**src/rtl/z80fi_recorder.sv**
```systemverilog
// z80fi_recorder: assembles one z80fi retirement packet per instruction from fetch/read/write strobes.
// Define Z80FI_ORDER_EN to add the z80fi_order retirement sequence counter and port.
module z80fi_recorder (
    input  logic         clk,
    input  logic         reset_n,
    input  logic         insn_start,
    input  logic         insn_retire,
    input  logic         fetch_valid,
    input  logic [7:0]   fetch_data,
    input  logic         rd_valid,
    input  logic [15:0]  rd_addr,
    input  logic [7:0]   rd_data,
    input  logic         wr_valid,
    input  logic [15:0]  wr_addr,
    input  logic [7:0]   wr_data,
    input  logic [207:0] core_regs,
    output logic         z80fi_valid,
    output logic [31:0]  z80fi_insn,
    output logic [2:0]   z80fi_insn_len,
    output logic [207:0] z80fi_regs_in,
    output logic [207:0] z80fi_regs_out,
    output logic [15:0]  z80fi_bus_raddr,
    output logic [15:0]  z80fi_bus_raddr2,
    output logic [15:0]  z80fi_bus_waddr,
    output logic [15:0]  z80fi_bus_waddr2,
    output logic [7:0]   z80fi_bus_rdata,
    output logic [7:0]   z80fi_bus_rdata2,
    output logic [7:0]   z80fi_bus_wdata,
    output logic [7:0]   z80fi_bus_wdata2,
    output logic [1:0]   z80fi_mem_rd,
    output logic [1:0]   z80fi_mem_wr,
    output logic         z80fi_overflow
`ifdef Z80FI_ORDER_EN
    ,
    output logic [31:0]  z80fi_order
`endif
);
    typedef enum logic {IDLE, OPEN} state_t;
    state_t state, state_nx;
    logic [31:0] insn_buf, m_insn;
    logic [2:0] len, m_len;
    logic [1:0][15:0] ra, wa, m_ra, m_wa;
    logic [1:0][7:0] rd, wd, m_rd, m_wd;
    logic [1:0] rused, wused, m_rused, m_wused;
    logic ovf, m_ovf;
    logic [207:0] regs_in_buf;
    logic retire_pkt;
    assign retire_pkt = (state == OPEN) && insn_retire;
    always_comb begin
        state_nx = insn_start ? OPEN : (state == OPEN && !insn_retire) ? OPEN : IDLE;
    end
    // Buffer contents with this cycle's events folded in; used both to advance and to emit.
    always_comb begin
        m_insn = insn_buf;
        m_len = len;
        m_ovf = ovf;
        m_ra = ra;
        m_rd = rd;
        m_rused = rused;
        m_wa = wa;
        m_wd = wd;
        m_wused = wused;
        if (fetch_valid) begin
            if (len[2]) m_ovf = 1'b1;
            else begin
                m_insn[{len[1:0], 3'b000} +: 8] = fetch_data;
                m_len = len + 3'd1;
            end
        end
        if (rd_valid) begin
            if (rused[1]) m_ovf = 1'b1;
            else begin
                m_ra[rused[0]] = rd_addr;
                m_rd[rused[0]] = rd_data;
                m_rused = {rused[0], 1'b1};
            end
        end
        if (wr_valid) begin
            if (wused[1]) m_ovf = 1'b1;
            else begin
                m_wa[wused[0]] = wr_addr;
                m_wd[wused[0]] = wr_data;
                m_wused = {wused[0], 1'b1};
            end
        end
    end
    always_ff @(posedge clk or negedge reset_n) begin
        if (!reset_n) begin
            state <= IDLE;
            insn_buf <= '0;
            len <= '0;
            ra <= '0;
            rd <= '0;
            rused <= '0;
            wa <= '0;
            wd <= '0;
            wused <= '0;
            ovf <= 1'b0;
            regs_in_buf <= '0;
        end else begin
            state <= state_nx;
            if (insn_start) begin
                insn_buf <= '0;
                len <= '0;
                ra <= '0;
                rd <= '0;
                rused <= '0;
                wa <= '0;
                wd <= '0;
                wused <= '0;
                ovf <= 1'b0;
                regs_in_buf <= core_regs;
            end else if (state == OPEN) begin
                insn_buf <= m_insn;
                len <= m_len;
                ra <= m_ra;
                rd <= m_rd;
                rused <= m_rused;
                wa <= m_wa;
                wd <= m_wd;
                wused <= m_wused;
                ovf <= m_ovf;
            end
        end
    end
    always_ff @(posedge clk or negedge reset_n) begin
        if (!reset_n) begin
            z80fi_valid <= 1'b0;
            z80fi_insn <= '0;
            z80fi_insn_len <= '0;
            z80fi_regs_in <= '0;
            z80fi_regs_out <= '0;
            z80fi_bus_raddr <= '0;
            z80fi_bus_raddr2 <= '0;
            z80fi_bus_waddr <= '0;
            z80fi_bus_waddr2 <= '0;
            z80fi_bus_rdata <= '0;
            z80fi_bus_rdata2 <= '0;
            z80fi_bus_wdata <= '0;
            z80fi_bus_wdata2 <= '0;
            z80fi_mem_rd <= '0;
            z80fi_mem_wr <= '0;
            z80fi_overflow <= 1'b0;
        end else begin
            z80fi_valid <= retire_pkt;
            if (retire_pkt) begin
                z80fi_insn <= m_insn;
                z80fi_insn_len <= m_len;
                z80fi_regs_in <= regs_in_buf;
                z80fi_regs_out <= core_regs;
                z80fi_bus_raddr <= m_ra[0];
                z80fi_bus_raddr2 <= m_ra[1];
                z80fi_bus_waddr <= m_wa[0];
                z80fi_bus_waddr2 <= m_wa[1];
                z80fi_bus_rdata <= m_rd[0];
                z80fi_bus_rdata2 <= m_rd[1];
                z80fi_bus_wdata <= m_wd[0];
                z80fi_bus_wdata2 <= m_wd[1];
                z80fi_mem_rd <= m_rused;
                z80fi_mem_wr <= m_wused;
                z80fi_overflow <= m_ovf;
            end
        end
    end
`ifdef Z80FI_ORDER_EN
    logic [31:0] order_cnt;
    always_ff @(posedge clk or negedge reset_n) begin
        if (!reset_n) begin
            order_cnt <= '0;
            z80fi_order <= '0;
        end else if (retire_pkt) begin
            z80fi_order <= order_cnt;
            order_cnt <= order_cnt + 32'd1;
        end
    end
`endif
endmodule

```
**config.mk**
```make
export PLATFORM = asap7
export DESIGN_NAME = z80fi_recorder
export DESIGN_NICKNAME = d
export VERILOG_FILES = /design/src/rtl/z80fi_recorder.sv
export SDC_FILE = /design/constraint.sdc
export NUM_CORES = 2
export LEC_CHECK = 0
export BUFFER_PORTS_ARGS = -buffer_cell BUFx2_ASAP7_75t_R
export CAP_MARGIN = 0
export CORE_UTILIZATION = 57
export CORNER = BC
export DETAILED_ROUTE_END_ITERATION = 12
export PLACE_DENSITY = 0.82
export SYNTH_ARGS = -nofsm -noshare
export SYNTH_HDL_FRONTEND = slang
export SYNTH_SLANG_ARGS = --single-unit
```
**constraint.sdc**
```tcl
# times in ps, capacitances in fF
create_clock -name clk -period 230 [get_ports clk]
set_input_delay 11.5 -clock clk [delete_from_list [all_inputs] [get_ports clk]]
set_output_delay 11.5 -clock clk [all_outputs]
set_load 0.5 [all_outputs]
```
==> impl_results.md <==
- Cells after Synth: 3748
- H-tree levels: 2
- Worst-Skew Late Latency: 82 ps
- #FFs+latches synth: 898
- Starting density of the core: 57.3%
- Synth async-reset ratio: 100%
- Drt via density: 7.70
- Worst path cell trace: INVx4 -> BUFx10 -> AND3x1 -> BUFx6f -> NAND2x1 -> BUFx2 -> AOI21x1 -> BUFx2
- Post-Syn Area: 583 sq um
- Total negative slack: 0 ps
- Clk sinks: 898
- Vert. Die Dim: 34.0 um
- FILL cells: 3050
- CP Data Arrival Time: 289 ps
- Synth unique cells: 29
- Fin util: 80.4%
- Vias in the first global route: 45521
- Tcrit/Tclk final: 97.7%
- # rows: 118
- CP startpoint kind: flop
- Ratio of cells with drive above 1 in the final layout: 41.3%
- Pre-CTS setup slack: 25.2 ps
- Post-Route WL: 21300 um
- Slowest cell on the critical path: DFFASRHQNx1
- Max frequency: 4450 MHz
- Dominant cell type by area after synthesis: DFFASRHQNx1
- RSZ-0062 raised after global routing: no
- Synth warnings: 1
- Clock transition at path regs: 22 ps
- CP startpoint: state
- Final hold violations: 0
- Worst vdd ir: 12.1 mV
- Synth top area cells: DFFASRHQNx1 (58%), AO21x1 (7.1%), AND3x1 (5.2%)
- Largest net degree at the start of global routing: 98
- CTS tree: built
- Syn avg cell area: 0.156 sq um
- Post-CTS setup buffer count: 0
- CP required: 294 ps
- Largest delay contributor family on the critical path: buffers and inverters
- Status: finished, final reports clean
- Most used DFF post-synth: DFFASRHQNx1
- Most frequent cells in the layout: BUFx2 (2353), DFFASRHQNx1 (898), TIEHIx1 (898)
- Crit. End Element: flop
- Core footprint: 1020 sq um
- CTS Buffer Depth: 3
- I/O pin cnt: 824
- Initial DRC Count: 1800
- RR Startpoint: state
- Via count: 55738
- Die Width: 34.0 um
- Fin crit period: 225 ps
- Reg area: 340 sq um
- Wire length per cell: 2.94 um
- Layout Nets: 7178
- CP Max Fanout: 48
- Hold path start: core_regs[100]
- HP Class: input port to flop
- Remaining antenna violation count: 0
- Sequential element share of the synthesized area: 58.4%
- Dpl hpwl: 11000 um
- Final WS setup: 5.20 ps
- Area share of the largest cell type after synthesis: 58.4%
- DIE AREA: 1150 sq um
- Cell mode on critical path: BUFx2
- Critical path type: flop to flop
- Max-slew violations: 0
- Largest stage delay, worst path: 51 ps
- Most common cell after layout, fill and taps aside: BUFx2
- Detailed-router iteration count before antenna repair: 5
- Worst-Margin Slew: 299 ps
- Max cap viols: 0
- ANT cells: 0
- Multi-input gate area: 197 sq um
- RePlAce Congestion: 0.605
- GRT Total Usage: 18.5%
- Inserted Clock Buffers: 45
- Worst path bufs/invs: 5
- Final setup fails: 0
- Port-buffer cells: 823
- Clock root buffer: BUFx8
- # DRC: 0
- Global-route wire length before repair: 26900 um
- Lkg Pwr: 374 nW
- P&R area growth vs syn: 40.3%
- Setup Skew: 7.96 ps
- Headroom to the max-slew limit: 6.58%
- Power Density: 17700 nW/um^2
- Total gr overflow: 0
## power by group
| group | internal (mW) | leakage [nW] | switching (mW) |
|---|---|---|---|
| combinational | 1.92 | 252 | 2.08 |
| sequential | 5.53 | 103 | 0.453 |
| clock | 2.33 | 19.1 | 2.13 |
| total | 9.78 | 374 | 4.66 |
## logic make-up (layout without fill, tap and decap cells)
| family | count (synthesis) | in the layout | synth area share, % |
|---|---|---|---|
| XOR/XNOR | 1 | 1 | 0.0275 |
| buffers and inverters | 831 | 3128 | 7.80 |
| AO/OA/AOI/OAI | 950 | 950 | 17.7 |
| flip-flops | 898 | 898 | 58.4 |
| other | 1 | 898 | 0.00750 |
| AND/OR/NAND/NOR | 1067 | 1067 | 16.1 |
## path summary, 6_finish.rpt
path	slack [ps]	endpoint	depth (start not counted)
max	5	ra[23]	8
min	3	z80fi_regs_out[100]	7
max reg2reg	5	ra[23]	8
min reg2reg	39	z80fi_mem_wr[1]	1
max in group asynchronous	84	z80fi_regs_in[34]	6
min in group asynchronous	16	z80fi_regs_in[162]	5
## registers in the layout, summed over array words and instances, names as in the netlist, 2 cells and up
signal	cells
regs_in_buf	208
z80fi_regs_in	208
z80fi_regs_out	208
insn_buf	32
ra	32
wa	32
z80fi_insn	32
rd	16
wd	16
z80fi_bus_raddr2	16
z80fi_bus_raddr	16
z80fi_bus_waddr2	16
z80fi_bus_waddr	16
z80fi_bus_rdata2	8
z80fi_bus_rdata	8
z80fi_bus_wdata2	8
z80fi_bus_wdata	8
len	3
z80fi_insn_len	3
rused	2
wused	2
z80fi_mem_rd	2
z80fi_mem_wr	2
## synthesized netlist by cell type (16+ instances only)
| cell type | number |
|---|---|
| DFFASRHQNx1 | 898 |
| INVx1 | 563 |
| AO21x1 | 471 |
| AND3x1 | 345 |
| NAND2x1 | 322 |
| NOR2x1 | 291 |
| BUFx2 | 228 |
| OA21x2 | 210 |
| AOI21x1 | 106 |
| AOI221x1 | 102 |
| OR2x2 | 50 |
| OR3x1 | 36 |
| OA211x2 | 30 |
| OAI21x1 | 30 |
| BUFx4f | 19 |
| BUFx3 | 16 |
## worst register-to-register path, stage delays in order, from the launching register on
cell         delay (ps)
DFFASRHQNx1          51
INVx4                11
BUFx10               26
AND3x1               30
BUFx6f               28
NAND2x1              20
BUFx2                17
AOI21x1               8
BUFx2                18
## per-layer routing
metal,wire length [um],track usage [%],vias to the layer above
M4,4150,7.72,1574
M2,4780,37.5,28390
M1,-,-,17454
M3,10500,38.3,8226
M6,36,0.0107,18
M7,32,0.0819,-
M5,1780,8.01,76
## cell type report
| cell class | count | share of cell area, % |
|---|---|---|
| Sequential cell | 898 | 41.6 |
| Multi-Input combinational cell | 2018 | 24.1 |
| Timing Repair Buffer | 2481 | 23.0 |
| Tie cell | 898 | 4.80 |
| Inverter | 565 | 3.04 |
| Clock buffer | 74 | 2.31 |
| Tap cell | 296 | 1.06 |
| Clock inverter | 8 | 0.116 |
## through the flow
| stage | total power [mW] | cell area (sq um) | cells | hold slack (ps) |
|---|---|---|---|---|
| after floorplan | 7.85 | 622 | 4645 | -5.40 |
| after global placement | 9.10 | 687 | 5632 | 19.5 |
| after detailed placement | 9.14 | 687 | 5632 | 18.1 |
| after CTS | 13.9 | 790 | 6859 | -49.9 |
| after global routing | 14.6 | 818 | 7238 | -3.02 |
| final | 14.4 | 818 | 7238 | 2.62 |
## timing repair
action	CTS	global route
endpoints found under the setup margin	0	9
hold buffers	1145	379
resized for setup	0	2
endpoints found under the hold margin	1227	382
Power figures use the tool's default switching activity.
